**src/rtl/fifo_arb_pkg.sv**
```systemverilog
// Shared types and width helpers for the FIFO write-port arbiter.
package fifo_arb_pkg;

    typedef enum logic {
        ST_IDLE  = 1'b0,
        ST_GRANT = 1'b1
    } arb_state_t;

    localparam int DEF_NUM_REQ   = 4;
    localparam int DEF_DATA_W    = 8;
    localparam int DEF_MAX_BURST = 4;

    // Owner index width; a single producer still needs one bit.
    function automatic int owner_width(input int num_req);
        return (num_req > 1) ? $clog2(num_req) : 1;
    endfunction

    // Burst counter must hold MAX_BURST itself without wrapping.
    function automatic int burst_width(input int max_burst);
        return $clog2(max_burst + 1);
    endfunction

endpackage

```
**src/rtl/fifo_wr_arbiter_rr_pick.sv**
```systemverilog
// Rotating-priority picker: first set request strictly after `last`, wrapping.
module rr_pick
    import fifo_arb_pkg::*;
#(
    parameter int NUM_REQ = DEF_NUM_REQ,
    parameter int IDX_W   = owner_width(NUM_REQ)
) (
    input  logic [NUM_REQ-1:0] req,
    input  logic [IDX_W-1:0]   last,
    output logic [NUM_REQ-1:0] pick,
    output logic [IDX_W-1:0]   idx
);

    logic [IDX_W-1:0] probe_s;
    logic             found_s;

    // Walk the ring once starting at last+1; the probe at k==NUM_REQ-1 is `last` itself.
    always_comb begin
        pick    = '0;
        idx     = last;
        probe_s = last;
        found_s = 1'b0;
        for (int k = 0; k < NUM_REQ; k++) begin
            probe_s = (probe_s == IDX_W'(NUM_REQ - 1)) ? '0 : probe_s + IDX_W'(1);
            if (!found_s && req[probe_s]) begin
                found_s       = 1'b1;
                pick[probe_s] = 1'b1;
                idx           = probe_s;
            end else begin
                found_s = found_s;
            end
        end
    end

endmodule

```
**src/rtl/fifo_wr_arbiter.sv**
```systemverilog
// Round-robin arbiter sharing one FIFO write port among NUM_REQ producers,
// with bounded bursts and write gating against fifo_full.
module fifo_wr_arbiter
    import fifo_arb_pkg::*;
#(
    parameter int  NUM_REQ   = DEF_NUM_REQ,
    parameter int  DATA_W    = DEF_DATA_W,
    parameter int  MAX_BURST = DEF_MAX_BURST,
    localparam int OW        = owner_width(NUM_REQ)
) (
    input  logic                      clk,
    input  logic                      rst,
    input  logic [NUM_REQ-1:0]        req,
    input  logic [NUM_REQ*DATA_W-1:0] req_data,
    output logic [NUM_REQ-1:0]        gnt,
    output logic [NUM_REQ-1:0]        ack,
    input  logic                      fifo_full,
    output logic                      fifo_wr_en,
    output logic [DATA_W-1:0]         fifo_din,
    output logic [OW-1:0]             owner
);

    localparam int BW = burst_width(MAX_BURST);

    arb_state_t         state_r;
    logic [BW-1:0]      burst_cnt_r;
    logic [NUM_REQ-1:0] pick_s;
    logic [OW-1:0]      pick_idx_s;
    logic               last_word_s;

    rr_pick #(
        .NUM_REQ (NUM_REQ),
        .IDX_W   (OW)
    ) u_pick (
        .req  (req),
        .last (owner),
        .pick (pick_s),
        .idx  (pick_idx_s)
    );

    assign last_word_s = (burst_cnt_r == BW'(MAX_BURST - 1));

    // Write strobe, per-word ack and data mux; full is gated in the same cycle.
    always_comb begin
        fifo_wr_en = 1'b0;
        ack        = '0;
        fifo_din   = '0;
        if (state_r == ST_GRANT) begin
            fifo_wr_en = req[owner] && !fifo_full;
            ack[owner] = req[owner] && !fifo_full;
            fifo_din   = req_data[owner*DATA_W +: DATA_W];
        end else begin
            fifo_wr_en = 1'b0;
        end
    end

    // Grant FSM and burst counter; owner is kept across release so rotation resumes after it.
    always_ff @(posedge clk or posedge rst) begin
        if (rst) begin
            state_r     <= ST_IDLE;
            gnt         <= '0;
            owner       <= OW'(NUM_REQ - 1);
            burst_cnt_r <= '0;
        end else begin
            case (state_r)
                ST_IDLE: begin
                    if (|req) begin
                        state_r     <= ST_GRANT;
                        gnt         <= pick_s;
                        owner       <= pick_idx_s;
                        burst_cnt_r <= '0;
                    end
                end
                ST_GRANT: begin
                    if (!req[owner] || (fifo_wr_en && last_word_s)) begin
                        state_r <= ST_IDLE;
                        gnt     <= '0;
                    end
                    if (fifo_wr_en) begin
                        burst_cnt_r <= burst_cnt_r + BW'(1);
                    end
                end
                default: begin
                    state_r <= ST_IDLE;
                    gnt     <= '0;
                end
            endcase
        end
    end

endmodule

```
**config.mk**
```make
export PLATFORM = asap7
export DESIGN_NAME = fifo_wr_arbiter
export DESIGN_NICKNAME = d
export VERILOG_FILES = /design/src/rtl/fifo_arb_pkg.sv /design/src/rtl/fifo_wr_arbiter_rr_pick.sv /design/src/rtl/fifo_wr_arbiter.sv
export SDC_FILE = /design/constraint.sdc
export NUM_CORES = 1
export LEC_CHECK = 0
export BUFFER_PORTS_ARGS = -buffer_cell BUFx2_ASAP7_75t_R
export CAP_MARGIN = 20
export CORE_MARGIN = 1
export CORE_UTILIZATION = 50
export CORNER = BC
export CTS_CLUSTER_SIZE = 25
export DETAILED_ROUTE_END_ITERATION = 7
export GPL_TIMING_DRIVEN = 0
export MAX_ROUTING_LAYER = M5
export PLACE_DENSITY_LB_ADDON = 0.3
export SYNTH_ARGS = -nofsm -noshare
export SYNTH_HDL_FRONTEND = slang
export SYNTH_SLANG_ARGS = --single-unit
```
**constraint.sdc**
```tcl
# times in ps, capacitances in fF
create_clock -name clk -period 230 [get_ports clk]
set_input_delay 23 -clock clk [delete_from_list [all_inputs] [get_ports clk]]
set_output_delay 23 -clock clk [all_outputs]
set_load 0.5 [all_outputs]
```
-- Yosys cells after proc, flatten, opt, wreduce, memory -nomap -nowiden
Index checks and enable logic that the tools add are counted.
- register bits: 10
- latch bits: 0
- RAM bits: 0
- memory bits (read-only): 0
- input port bits: 39
- output and inout bits: 19
- logic and storage cells: 101
- memories: 0
- add/sub/neg operators: 5
- $mul: 0
- divide/modulo/power cells: 0
- order comparisons: 10
- equality and inequality tests: 8
- shift operators: 1
- mux-type cells: 47
- bitwise operators: 5
- reductions and logical operators: 21
- operators by type and width (operator ; count):
    indexed part select 32 x 6 -> 8 bit ; 1
    2-to-1 mux 4 bit ; 7
    2-to-1 mux 1 bit ; 16
    2-to-1 mux 2 bit ; 8
    < comparator 2 x 3 -> 1 bit, second input constant ; 5
    bitwise OR 4 bit ; 3
    binary-select mux 1 bit (select 2 bit) ; 5
    demux 1 bit (select 2 bit) ; 5
    greater-or-equal comparator 2 x 1 -> 1 bit, second input constant ; 5
    logical AND 1 bit ; 10
    adder 2 x 1 -> 2 bit, second input constant ; 4
    equality test 2 bit, second input constant ; 4
    2-to-1 mux 8 bit ; 1
    one-hot mux 4 bit (2 select lines) ; 1
    2-to-1 mux 3 bit ; 2
    one-hot mux 3 bit (2 select lines) ; 1
    logical NOT 1 bit ; 5
    bitwise AND 4 bit ; 1
    inequality test 2 bit, second input constant ; 2
    AND reduction 2 bit ; 2
    nonzero test 4 bit ; 1
    OR reduction 4 bit ; 1
    adder 3 x 1 -> 3 bit, second input constant ; 1
    equality test 3 x 2 -> 1 bit, second input constant ; 1
    other kinds (5) ; 5

-- Longest topological paths before layout
Gate-level depths: netlist of the first run.
- depth in word-level cells: 16
- mapped depth: 7
- depth with buffers taken out: 5

-- Modules after synthesis
Synthesis of the first run repeated with hierarchy kept, for this count alone.
- cells, all modules: 162
- area, all modules: 18.035 µm²
- modules (own cells, without submodules) (module ; times used ; cells each ; area an instance (µm²) ; sequential area each (µm²)):
    fifo_wr_arbiter ; 1 ; 132 ; 15.178 ; 3.791
    rr_pick ; 1 ; 30 ; 2.858 ; 0.000

-- Worst setup path before layout of the first run
Ideal clock, no wire load.
- path kind: reg2reg
- start point: register owner[1]
- end point: register burst_cnt_r[1]
- library setup time: 5.2 ps
- arrival: 177.3 ps
- required time: 224.8 ps
- path slack: 47.5 ps
- stages on the path, launching flop included: 8
- buffers on the path: 2
- clock period less this slack: 182.5 ps
- cells stage by stage: DFFASRHQNx1 > BUFx6f > OR2x2 > OA211x2 > OA21x2 > BUFx6f > AO32x1 > AO21x2
- word-level cells in the longest chain between the ends: 6
- ends and longest elaborated chain (item ; RTL line ; RTL):
    from (decl) ; fifo_wr_arbiter.sv:20 ; output logic [OW-1:0] owner
    from (signal assigned) ; fifo_wr_arbiter.sv:62 ; owner <= OW'(NUM_REQ - 1);
    from (signal assigned) ; fifo_wr_arbiter.sv:70 ; owner <= pick_idx_s;
    binary-select mux 1 bit (select 2 bit) ; fifo_wr_arbiter.sv:49 ; fifo_wr_en = req[owner] && !fifo_full;
    2-to-1 mux 1 bit (implied by the code) ; fifo_wr_arbiter.sv:49 ;
    logical AND 1 bit ; fifo_wr_arbiter.sv:49 ;
    2-to-1 mux 1 bit ; fifo_wr_arbiter.sv:48 ; if (state_r == ST_GRANT) begin
    named net fifo_wr_en ; fifo_wr_arbiter.sv:18 ; output logic fifo_wr_en,
    inequality test 2 bit (no source line) ; n/a ;
    AND reduction 2 bit (no source line) ; n/a ;
    to (signal assigned) ; fifo_wr_arbiter.sv:80 ; burst_cnt_r <= burst_cnt_r + BW'(1);
    to (decl) ; fifo_wr_arbiter.sv:26 ; logic [BW-1:0] burst_cnt_r;
The timed path passes the listed nets, and every way through them passes these cells. The select of a mux whose other input is x is not followed.
A chain may end at the register's enable or synchronous reset.

-- Worst setup path after layout of the first run
- start point: register owner[1]
- end point: output port ack[3]
- word-level cells in the longest chain between the ends: 6
- elaborated cells on any way between the ends: 10
- classes of those cells: order compare: 2; mux: 5; bitwise: 1; reduce/logical: 2
- ends and longest elaborated chain (item ; RTL line ; RTL):
    < comparator 2 x 3 -> 1 bit (implied by the code) / greater-or-equal comparator 2 x 1 -> 1 bit (equally long branches) ; fifo_wr_arbiter.sv:50 ; ack[owner] = req[owner] && !fifo_full;
    logical AND 1 bit ; fifo_wr_arbiter.sv:50 ;
    2-to-1 mux 1 bit (implied by the code) ; fifo_wr_arbiter.sv:50 ;
    demux 1 bit (select 2 bit) ; fifo_wr_arbiter.sv:50 ;
    bitwise AND 4 bit (no source line) (*) ; n/a ;
    2-to-1 mux 4 bit (*) ; fifo_wr_arbiter.sv:48 ;
    to (decl) ; fifo_wr_arbiter.sv:16 ; output logic [NUM_REQ-1:0] ack,
Every way passes the cells marked *; elsewhere a longest branch is shown, timed or not. The select of a mux whose other input is x is not followed.

==> results of run 1 <==
power breakdown:
part,total (mW),switching (mW),internal [mW]
Clock,0.0588,0.0220,0.0368
Combinational,0.669,0.289,0.379
Sequential,0.123,0.0219,0.101
metal layers:
layer / wire [um] / up-vias / global-route usage (%)
M7: 0 / - / -
M6: 0 / 0 / -
M5: 39 / 0 / 4.43
M4: 30 / 43 / 1.45
M3: 198 / 105 / 15.5
M2: 158 / 907 / 16.9
M1: - / 719 / -
through the flow:
step	hold slack, ps	util, %	power, mW
after floorplan	22.0	-	0.626
after global placement	37.5	67.2	0.750
after detailed placement	37.1	67.2	0.754
after CTS	6.23	68.4	0.816
after global routing	6.48	70.1	0.884
final	6.56	70.1	0.851
area by class of cell:
class | count | area [sq um]
Tap cell | 44 | 1.28
Clock buffer | 4 | 0.394
Sequential cell | 10 | 3.79
Fill cell | 222 | 10.6
Buffer | 14 | 1.24
Inverter | 17 | 0.758
Multi-Input combinational cell | 123 | 12.4
Timing Repair Buffer | 63 | 4.69
Tie cell | 10 | 0.437
worst max-delay path: cells and delay by family, from the launching register on:
kind / cells / cell delay, ps
compound gates: 2 / 61
buf+inv: 2 / 31
flops: 1 / 47
simple gates: 2 / 35
kinds of logic (layout without fill, tap and decap cells):
group / after synthesis / in the layout / share of synthesized area (%)
AOI/OAI and AO/OA: 62 / 62 / 37.4
xor gates and xnor gates: 1 / 1 / 0.879
buffers and inverters: 32 / 98 / 11.1
DFF: 10 / 10 / 20.8
other: 1 / 10 / 0.240
and+or+nand+nor: 60 / 60 / 29.6
timing repair:
| item | in CTS | in global routing |
|---|---|---|
| pin swaps | 0 | 2 |
| resized for setup | 2 | 5 |
| setup buffers | 0 | 7 |
| setup endpoints to repair | 8 | 12 |
| cloned | 0 | 1 |
layout by cell type, fill, tap and decap left out, types with 2 or more instances in the layout:
master,count
AND2x2,21
AND3x1,6
AO21x1,27
AO221x1,2
AO32x1,7
AOI211x1,2
BUFx2,66
BUFx3,11
BUFx4f,2
DFFASRHQNx1,10
INVx1,16
NOR2x1,12
OA211x2,9
OA21x2,6
OAI21x1,2
OR2x2,14
OR3x1,2
TIEHIx1,10
state kept, by name (all words and copies together), names as in the netlist:
signal       cells
burst_cnt_r      3
gnt              4
owner            2
state_r          1
path summary, 6_finish.rpt:
path	from	to	slack, ps	cells after the start
setup / recovery	owner[1]	ack[3]	3	6
hold / removal	rst	gnt[0]	7	2
setup reg to reg	owner[1]	gnt[0]	28	7
hold reg to reg	gnt[1]	gnt[1]	47	2
max in group asynchronous	rst	owner[0]	190	2
min in group clk	fifo_full	burst_cnt_r[0]	23	3
==> impl_summary.log, run 1 <==
[metrics] Post-Syn Area: ~18 sq um
[metrics] number of pins with negative max-slew slack in the final report: 0
[metrics] CP required: approximately 210 ps
[metrics] Main synth FF type: DFFASRHQNx1
[metrics] Iter 0 DRT Violations: 26
[metrics] Pre-antenna DRT Iters: 3
[metrics] leading cell types by total area after synthesis: DFFASRHQNx1 (21%), AO21x1 (13%), AND2x2 (10%)
[metrics] number of H-tree levels: 1
[metrics] overall via count from detail_route: around 1,800
[metrics] clock root buffer master: BUFx2
[metrics] CTS Hold Bufs: 0
[metrics] Total Routing Usage GR: 10.2%
[metrics] critical-path cell list: BUFx6f -> OR2x2 -> OA211x2 -> OA21x2 -> AND2x2 -> BUFx2
[metrics] setup clock skew after layout: approximately 1.4 ps
[metrics] number of non-filler instances in the completed layout: roughly 290
[metrics] maximum VDD drop: a little under 10 mV
[metrics] post-DR vias/cell: about 6.2
[metrics] full die area: roughly 65 sq um
[metrics] element type at the critical path end: output pin
[metrics] TritonCTS buffer count: 3
[metrics] worst slack at placement: between 20 and 30 ps
[metrics] area overhead of the layout relative to synthesis: 36.9%
[metrics] Core Region: roughly 36 sq um
[metrics] fraction of final layout cells with drive strength greater than 1: between 50 and 60%
[metrics] highest-delay cell along the critical path: DFFASRHQNx1
[metrics] total negative slack for setup checks: 0 ps
[metrics] kind of path behind the tightest hold check: in2async
[metrics] mean cell area of the mapped netlist: 0.110 sq um
[metrics] routed wire length: ~430 um
[metrics] Max Freq: 4410 MHz
[metrics] critical path peak fanout: 10
[metrics] source-to-sink clock delay at the later pin of the worst-skew pair: about 28 ps
[metrics] Std-Cell Rows: 22
[metrics] cell type contributing the most total cell area after synthesis: DFFASRHQNx1
[metrics] status: completed
[metrics] Synth top area share: between 20 and 25%
[metrics] Non-Filler Cell Area, Final: 25.0 sq um
[metrics] placement-stage cell area: 23.9 sq um
[metrics] synth warn: 1
[metrics] overall die height: between 8 and 9 um
[metrics] Power Dens Cells: ~34,000 nW/um^2
[metrics] Num Clock Sinks: 10
[metrics] Worst-Margin Slew: ~66 ps
[metrics] post-layout min period: between 200 and 250 ps
[metrics] clock tree from TritonCTS: built
[metrics] Detail Placement HPWL: 337 um
[metrics] Total Nets Final: approximately 280
[metrics] #FFs+latches synth: 10
[metrics] share of the yosys chip area belonging to registers: about a fifth
[metrics] leading post-synthesis cells by instance count: AO21x1 (27), AND2x2 (21), INVx1 (17)
[metrics] wire per inst: approximately 1.5 um
[metrics] via count of the first global-routing pass: around 1,600
[metrics] width of the chip: about 8 um
[metrics] Clock Pin Slew Worst Setup and Hold Paths: between 10 and 15 ps
[metrics] overall overflow remaining after global route: 0
[metrics] crit path launch type: flip-flop
[metrics] Setup-failing EPs final: 0
[metrics] count of mapped cells out of synthesis: ~170
[metrics] crit path kind: reg2out
[metrics] Remaining DRCs: 0
[metrics] I/O pins: 58
[metrics] post-route ant nets: 0
[metrics] # placed instances: 274
[metrics] Critical Path AT: between 200 and 250 ps
[metrics] first-pass GRT wire length: just under 700 um
[metrics] Max-Cap Viols: 0
[metrics] IO Port Bufs: 55
[metrics] Final Wtd Congestion: ~0.54
[metrics] pin count of the biggest net entering global routing: 11
[metrics] number of hold-slack violations in the final timing report: 0
[metrics] clock buffer depth: 2
[metrics] starting utilization of the core area: 51.2%
[metrics] n_diodes: 0
[metrics] normalized max-slew margin: 79.3%
[metrics] least setup slack across all paths after layout: 3.38 ps
[metrics] period utilization: a little over nine tenths
[metrics] async set or reset register ratio after synthesis: between 90% and 100%
[metrics] post-synth cell types: 31
[metrics] CP max stage delay: roughly 47 ps
[metrics] top-count cell post-synth: AO21x1
[metrics] leakage power: approximately 14 nW
Power figures use the tool's default switching activity.
==> run 2, diff against run 1 <==
==> constraint.sdc (replaced) <==
# times in ps, capacitances in fF
create_clock -name clk -period 230 [get_ports clk]
set_input_delay 23 -clock clk [delete_from_list [all_inputs] [get_ports clk]]
set_output_delay 23 -clock clk [all_outputs]
set_load 10 [all_outputs]
==> run 2 against run 1 <==
  * Worst hold slack got worse by 0.092 ps
  * Routed wire length increased by 2.1%
  * Sequential power about the same
  * Register-to-register slack about the same
  * First-iteration DRC count increased by 19%
  * Sequential cell count unchanged
  * Utilization increased by 2.7 points
  * Combinational power increased by 45%
  * Non-clock buffer count decreased by 1
  * Setup slack got worse by 0.64 ps
  * Via count decreased by 0.90%
==> impl_summary.log, run 2 (same netlist as run 1, synthesis figures left out) <==
[metrics] Final Wtd Congestion: 0.542 (unchanged)
[metrics] starting utilization of the core area: 51.2% (unchanged)
[metrics] setup clock skew after layout: 1.34 ps (was 1.40 ps)
[metrics] overall overflow remaining after global route: 0 (unchanged)
[metrics] number of flip-flops in the largest register: 4 (unchanged)
[metrics] crit path launch type: flip-flop (unchanged)
[metrics] RSZ-0062 raised after global routing: true
[metrics] crit path kind: reg2out (unchanged)
[metrics] leakage power: 15.5 nW (was 14.2 nW)
[metrics] post-DR vias/cell: 6.19 (was 6.22)
[metrics] family with the most delay on the worst path: compound AO/OA/AOI/OAI gates (unchanged)
[metrics] Power Dens Cells: 44,400 nW/um^2 (was 34,100 nW/um^2)
[metrics] period utilization: 98.8% (was 98.5%)
[metrics] element type at the critical path end: output pin (unchanged)
[metrics] least setup slack across all paths after layout: 2.74 ps (was 3.38 ps)
[metrics] area overhead of the layout relative to synthesis: 42.2% (was 36.9%)
[metrics] Pre-antenna DRT Iters: 3 (unchanged)
[metrics] post-route ant nets: 0 (unchanged)
[metrics] # placed instances: 274 (unchanged)
[metrics] kind of path behind the tightest hold check: in2async (unchanged)
[metrics] status: completed (unchanged)
[metrics] critical-path cell list: BUFx6f -> OR2x2 -> OA211x2 -> OA21x2 -> AND2x2 -> BUFx6f (was BUFx6f -> OR2x2 -> OA211x2 -> OA21x2 -> AND2x2 -> BUFx2)
[metrics] clock buffer depth: 2 (unchanged)
[metrics] CP required: 207 ps (about the same)
[metrics] routed wire length: 435 um (was 426 um)
[metrics] Critical Path AT: 204 ps (about the same)
[metrics] I/O pins: 58 (unchanged)
[metrics] Iter 0 DRT Violations: 31 (was 26)
[metrics] number of pins with negative max-slew slack in the final report: 0 (unchanged)
[metrics] Worst-Margin Slew: 65.9 ps (was 66.4 ps)
[metrics] Max-Cap Viols: 0 (unchanged)
[metrics] number of non-filler instances in the completed layout: 284 (was 285)
[metrics] normalized max-slew margin: 79.4% (was 79.3%)
[metrics] number of buffer and inverter stages on the critical path: 2 (unchanged)
[metrics] CP max stage delay: 47 ps (about the same)
[metrics] pin count of the biggest net entering global routing: 11 (unchanged)
[metrics] overall via count from detail_route: 1,758 (was 1,774)
[metrics] overall die height: 8.04 um (unchanged)
[metrics] first-pass GRT wire length: 699 um (was 681 um)
[metrics] total negative slack for setup checks: 0 ps (unchanged)
[metrics] clock tree from TritonCTS: built (unchanged)
[metrics] Total Routing Usage GR: 10.5% (was 10.2%)
[metrics] Total Nets Final: 280 (was 281)
[metrics] clock root buffer master: BUFx2 (unchanged)
[metrics] Max Freq: 4400 MHz (was 4410 MHz)
[metrics] critical path peak fanout: 9 (was 10)
[metrics] Regs by FF count: gnt: 4 flops, burst_cnt_r: 3 flops, owner: 2 flops (unchanged)
[metrics] number of H-tree levels: 1 (unchanged)
[metrics] via count of the first global-routing pass: 1,653 (was 1,633)
[metrics] cell type with the highest occurrence count on the critical path: BUFx6f
[metrics] leading cell type in the layout, fill and taps excluded: BUFx2 (unchanged)
[metrics] wire per inst: 1.53 um (was 1.49 um)
[metrics] Setup-failing EPs final: 0 (unchanged)
[metrics] fraction of final layout cells with drive strength greater than 1: 56.7% (was 56.8%)
[metrics] TritonCTS buffer count: 3 (unchanged)
[metrics] source-to-sink clock delay at the later pin of the worst-skew pair: 28 ps (about the same)
[metrics] most frequent cells in the layout: BUFx2 (54), AO21x1 (27), AND2x2 (21), INVx1 (16), BUFx6f (16) (was BUFx2 (66), AO21x1 (27), AND2x2 (21), INVx1 (16), OR2x2 (14))
[metrics] width of the chip: 8.04 um (unchanged)
[metrics] register containing the most flip-flops in the final layout: gnt (unchanged)
[metrics] CTS Hold Bufs: 0 (unchanged)
[metrics] post-layout min period: 227 ps (about the same)
[metrics] IO Port Bufs: 55 (unchanged)
[metrics] n_diodes: 0 (unchanged)
[metrics] Detail Placement HPWL: 337 um (unchanged)
[metrics] Std-Cell Rows: 22 (unchanged)
[metrics] Num Clock Sinks: 10 (unchanged)
[metrics] Clock Pin Slew Worst Setup and Hold Paths: 14 ps (about the same)
[metrics] worst slack at placement: 16.3 ps (was 29.2 ps)
[metrics] highest-delay cell along the critical path: DFFASRHQNx1 (unchanged)
[metrics] Remaining DRCs: 0 (unchanged)
[metrics] full die area: 64.6 sq um (unchanged)
[metrics] maximum VDD drop: 12.7 mV (was 9.76 mV)
[metrics] number of hold-slack violations in the final timing report: 0 (unchanged)
[metrics] Core Region: 35.6 sq um (unchanged)
==> run 2: cell type report <==
cell class                 count  area [sq um]
sequential                    10          3.79
fill                         208          9.67
tie                           10         0.437
clock buffer                   4         0.394
multi-input combinational    123          12.4
buffer                        14          1.44
inverter                      17         0.758
tap                           44          1.28
timing repair buffer          62          5.45
==> run 2: worst paths after layout <==
kind,start,to,slack [ps],depth (start not counted)
worst min-delay path,rst,gnt[0],6,2
worst min register to register,gnt[1],gnt[1],47,2
min in group clk,fifo_full,burst_cnt_r[0],23,3
max in group asynchronous,rst,owner[0],191,2
worst max-delay path,owner[1],ack[3],3,6
worst max register to register,owner[1],burst_cnt_r[1],27,8
==> run 2: worst reg2reg max path: cells and delay by family (launching register included) <==
family          cells  stage delay, ps
compound gates      3              70
buf+inv             3              50
flops               1              47
simple gates        2              24
==> run 2: power breakdown <==
| part | switching, mW | internal, mW |
|---|---|---|
| combinational | 0.521 | 0.448 |
| clock | 0.0222 | 0.0369 |
| sequential | 0.0219 | 0.101 |
==> run 2: stage by stage <==
| stage | hold slack [ps] | utilization [%] | area (sq um) | total power [mW] |
|---|---|---|---|---|
| global route | 6.48 | 72.9 | 25.9 | 1.19 |
| global placement | 37.5 | 67.2 | 23.9 | 0.973 |
| detailed placement | 37.1 | 67.2 | 23.9 | 0.976 |
| floorplan | 22.0 | - | 18.6 | 0.846 |
| finish | 6.47 | 72.9 | 25.9 | 1.15 |
| CTS | 6.23 | 70.6 | 25.1 | 1.10 |
==> run 2: metal layers <==
metal  wire length [um]  vias up  GRT usage, %
M6                    0        0             -
M4                   32       43          1.51
M1                    -      717             -
M5                   40        0          4.49
M7                    0        -             -
M3                  203      114          16.0
M2                  158      884          17.2
==> run 2: what timing repair did <==
action,CTS,global route
gates cloned,0,1
endpoints found under the setup margin,12,12
pin swaps,2,1
endpoints found under the hold margin,0,0
setup buffers,2,4
resized for setup,29,19
==> run 3, diff against run 2 <==
--- a/config.mk
+++ b/config.mk
@@ -14,7 +14,7 @@
 export DETAILED_ROUTE_END_ITERATION = 7
 export GPL_TIMING_DRIVEN = 0
 export MAX_ROUTING_LAYER = M5
-export PLACE_DENSITY_LB_ADDON = 0.3
+export PLACE_DENSITY = 0.86
 export SYNTH_ARGS = -nofsm -noshare
 export SYNTH_HDL_FRONTEND = slang
 export SYNTH_SLANG_ARGS = --single-unit
==> run 3 against run 2 <==
  * Total power shrank 3.3%
  * Maximum frequency grew 0.85%
  * Combinational power shrank 2%
  * Via count shrank 0.63%
  * First-iteration DRC count is the same
  * Setup slack gained 1.9 ps
  * Non-clock buffer count shrank 3
  * Die area is the same
  * Critical path depth grew 1
  * Cell count shrank 1.4%
  * Register-to-register slack gained 5 ps
  * Count of clock-buffer cells in the layout shrank 1
  * Critical path type unchanged
  * Critical endpoint is now ack[1]
  * Largest cell class unchanged
==> impl_summary.log, run 3 (same netlist as run 1, synthesis figures left out) <==
[metrics] status: completed (unchanged)
[metrics] period utilization: 98.0% (was 98.8%)
[metrics] Clock Pin Slew Worst Setup and Hold Paths: 12 ps (was 14 ps)
[metrics] Total Nets Final: 277 (was 280)
[metrics] Non-Filler Cell Area, Final: 25.5 sq um (was 25.9 sq um)
[metrics] CTS Hold Bufs: 0 (unchanged)
[metrics] switching power: 0.560 mW (was 0.566 mW)
[metrics] Std-Cell Rows: 22 (unchanged)
[metrics] Pre-antenna DRT Iters: 2 (was 3)
[metrics] Num Clock Sinks: 10 (unchanged)
[metrics] critical path peak fanout: 10 (was 9)
[metrics] Max Freq: 4440 MHz (was 4400 MHz)
[metrics] most frequent cells in the layout: BUFx2 (53), AO21x1 (27), AND2x2 (21), INVx1 (15) (was BUFx2 (54), AO21x1 (27), AND2x2 (21), INVx1 (16), BUFx6f (16))
[metrics] routed wire length: 424 um (was 435 um)
[metrics] Regs by FF count: gnt: 4 flops, burst_cnt_r: 3 flops, owner: 2 flops (unchanged)
[metrics] crit path launch type: flip-flop (unchanged)
[metrics] number of hold-slack violations in the final timing report: 0 (unchanged)
[metrics] overall overflow remaining after global route: 0 (unchanged)
[metrics] I/O pins: 58 (unchanged)
[metrics] clock buffer depth: 2 (unchanged)
[metrics] leakage power: 15.1 nW (was 15.5 nW)
[metrics] setup clock skew after layout: 1.30 ps (was 1.34 ps)
[metrics] post-DR vias/cell: 6.24 (was 6.19)
[metrics] fraction of final layout cells with drive strength greater than 1: 56.4% (was 56.7%)
[metrics] overall via count from detail_route: 1,747 (was 1,758)
[metrics] Clk network pwr share: 3.3% (was 5.1%)
[metrics] proportion of power drawn by flip-flops and latches: 11.0% (was 10.7%)
[metrics] Power Dens Cells: 43,700 nW/um^2 (was 44,400 nW/um^2)
[metrics] width of the chip: 8.04 um (unchanged)
[metrics] element type at the critical path end: output pin (unchanged)
[metrics] Total Routing Usage GR: 10.5% (about the same)
[metrics] Final Wtd Congestion: 0.515 (was 0.542)
[metrics] full die area: 64.6 sq um (unchanged)
[metrics] Max-Cap Viols: 0 (unchanged)
[metrics] normalized max-slew margin: 80.1% (was 79.4%)
[metrics] area overhead of the layout relative to synthesis: 39.8% (was 42.2%)
[metrics] Critical Path AT: 202 ps (was 204 ps)
[metrics] switching power as a share of total power: 50.3% (was 49.1%)
[metrics] number of pins with negative max-slew slack in the final report: 0 (unchanged)
[metrics] post-layout min period: 225 ps (was 227 ps)
[metrics] Detail Placement HPWL: 342 um (was 337 um)
[metrics] Iter 0 DRT Violations: 31 (unchanged)
[metrics] Worst-Margin Slew: 63.6 ps (was 65.9 ps)
[metrics] number of flip-flops in the largest register: 4 (unchanged)
[metrics] post-route ant nets: 0 (unchanged)
[metrics] Core Region: 35.6 sq um (unchanged)
[metrics] overall die height: 8.04 um (unchanged)
[metrics] Setup-failing EPs final: 0 (unchanged)
[metrics] number of H-tree levels: 1 (unchanged)
[metrics] source-to-sink clock delay at the later pin of the worst-skew pair: 28 ps (about the same)
[metrics] wire per inst: 1.51 um (was 1.53 um)
[metrics] pin count of the biggest net entering global routing: 11 (unchanged)
[metrics] leading cell type in the layout, fill and taps excluded: BUFx2 (unchanged)
[metrics] register containing the most flip-flops in the final layout: gnt (unchanged)
[metrics] Internal: 0.554 mW (was 0.586 mW)
[metrics] clock tree from TritonCTS: built (unchanged)
[metrics] crit path kind: reg2out (unchanged)
[metrics] starting utilization of the core area: 51.2% (unchanged)
[metrics] n_diodes: 0 (unchanged)
[metrics] kind of path behind the tightest hold check: in2async (unchanged)
[metrics] CP required: 207 ps (about the same)
[metrics] total negative slack for setup checks: 0 ps (unchanged)
[metrics] first-pass GRT wire length: 691 um (was 699 um)
[metrics] Remaining DRCs: 0 (unchanged)
[metrics] placement-stage cell area: 23.9 sq um (unchanged)
[metrics] RSZ-0062 raised after global routing: true (unchanged)
[metrics] TritonCTS buffer count: 3 (unchanged)
[metrics] portion of total power attributed to combinational logic: 85.7% (was 84.2%)
[metrics] IO Port Bufs: 55 (unchanged)
[metrics] clock root buffer master: BUFx2 (unchanged)
[metrics] via count of the first global-routing pass: 1,608 (was 1,653)
[metrics] maximum VDD drop: 12.4 mV (was 12.7 mV)
run 3: cell types whose count changed in the layout (fill, tap and decap cells not counted):
cell    before  now
BUFx6f      16   14
BUFx4f       2    5
INVx2        1    2
BUFx2       54   53
BUFx3        7    4
INVx1       16   15
BUFx8        1    0
run 3: routing by layer:
layer  up-vias  global-route usage (%)  wire length [um]
M7           -                       -                 0
M6           0                       -                 0
M5           0                    4.82                45
M4          48                    1.07                25
M3         116                    15.5               203
M2         873                    18.0               150
M1         710                       -                 -
run 3: layout make-up:
| cell class | instances | area (sq um) |
|---|---|---|
| Buffer | 15 | 1.53 |
| Fill cell | 192 | 10.1 |
| Tie cell | 10 | 0.437 |
| Inverter | 17 | 0.773 |
| Tap cell | 44 | 1.28 |
| Clock buffer | 3 | 0.219 |
| Sequential cell | 10 | 3.79 |
| Multi-Input combinational cell | 123 | 12.4 |
| Timing Repair Buffer | 58 | 5.09 |
run 3: what timing repair did:
action / 4_1_cts / 5_1_grt
setup buffers: 2 / 1
resized for setup: 26 / 20
pin swaps: 2 / 0
endpoints found under the setup margin: 12 / 12
cloned: 0 / 0
run 3: worst max-delay path, stage by stage, from the launching register on:
cell,delay (ps)
DFFASRHQNx1,42
BUFx6f,18
OR2x2,17
OA211x2,26
OA21x2,19
BUFx6f,15
AND3x1,16
BUFx6f,16
run 3: path summary, 6_finish.rpt:
| kind | to | cells past startpoint | slack (ps) | from |
|---|---|---|---|---|
| min in group clk | burst_cnt_r[0] | 3 | 23 | fifo_full |
| max in group asynchronous | owner[1] | 2 | 191 | rst |
| worst max-delay path | ack[1] | 7 | 5 | owner[1] |
| worst min register to register | gnt[0] | 2 | 47 | gnt[0] |
| worst min-delay path | gnt[0] | 2 | 8 | rst |
| worst max register to register | gnt[2] | 7 | 33 | owner[1] |
run 3: power groups by stage:
| stage | clock network, mW | logic, mW | registers [mW] |
|---|---|---|---|
| 2_1_floorplan | 0 | 0.724 | 0.121 |
| 3_3_place_gp | 0 | 0.850 | 0.123 |
| 3_5_place_dp | 0 | 0.854 | 0.124 |
| 4_1_cts | 0.0366 | 0.911 | 0.122 |
| 5_1_grt | 0.0396 | 0.982 | 0.124 |
| 6_report | 0.0365 | 0.954 | 0.123 |
run 3: stage by stage:
stage | hold slack (ps) | util (%) | setup slack, ps | power, mW | instances
2_1_floorplan | 22.0 | - | 22.1 | 0.846 | 175
3_3_place_gp | 36.7 | 67.2 | 14.5 | 0.973 | 274
3_5_place_dp | 36.8 | 67.2 | 15.1 | 0.977 | 274
4_1_cts | 7.57 | 69.8 | 0.117 | 1.07 | 279
5_1_grt | 8.01 | 71.6 | -0.770 | 1.15 | 280
6_report | 7.51 | 71.6 | 4.65 | 1.11 | 280
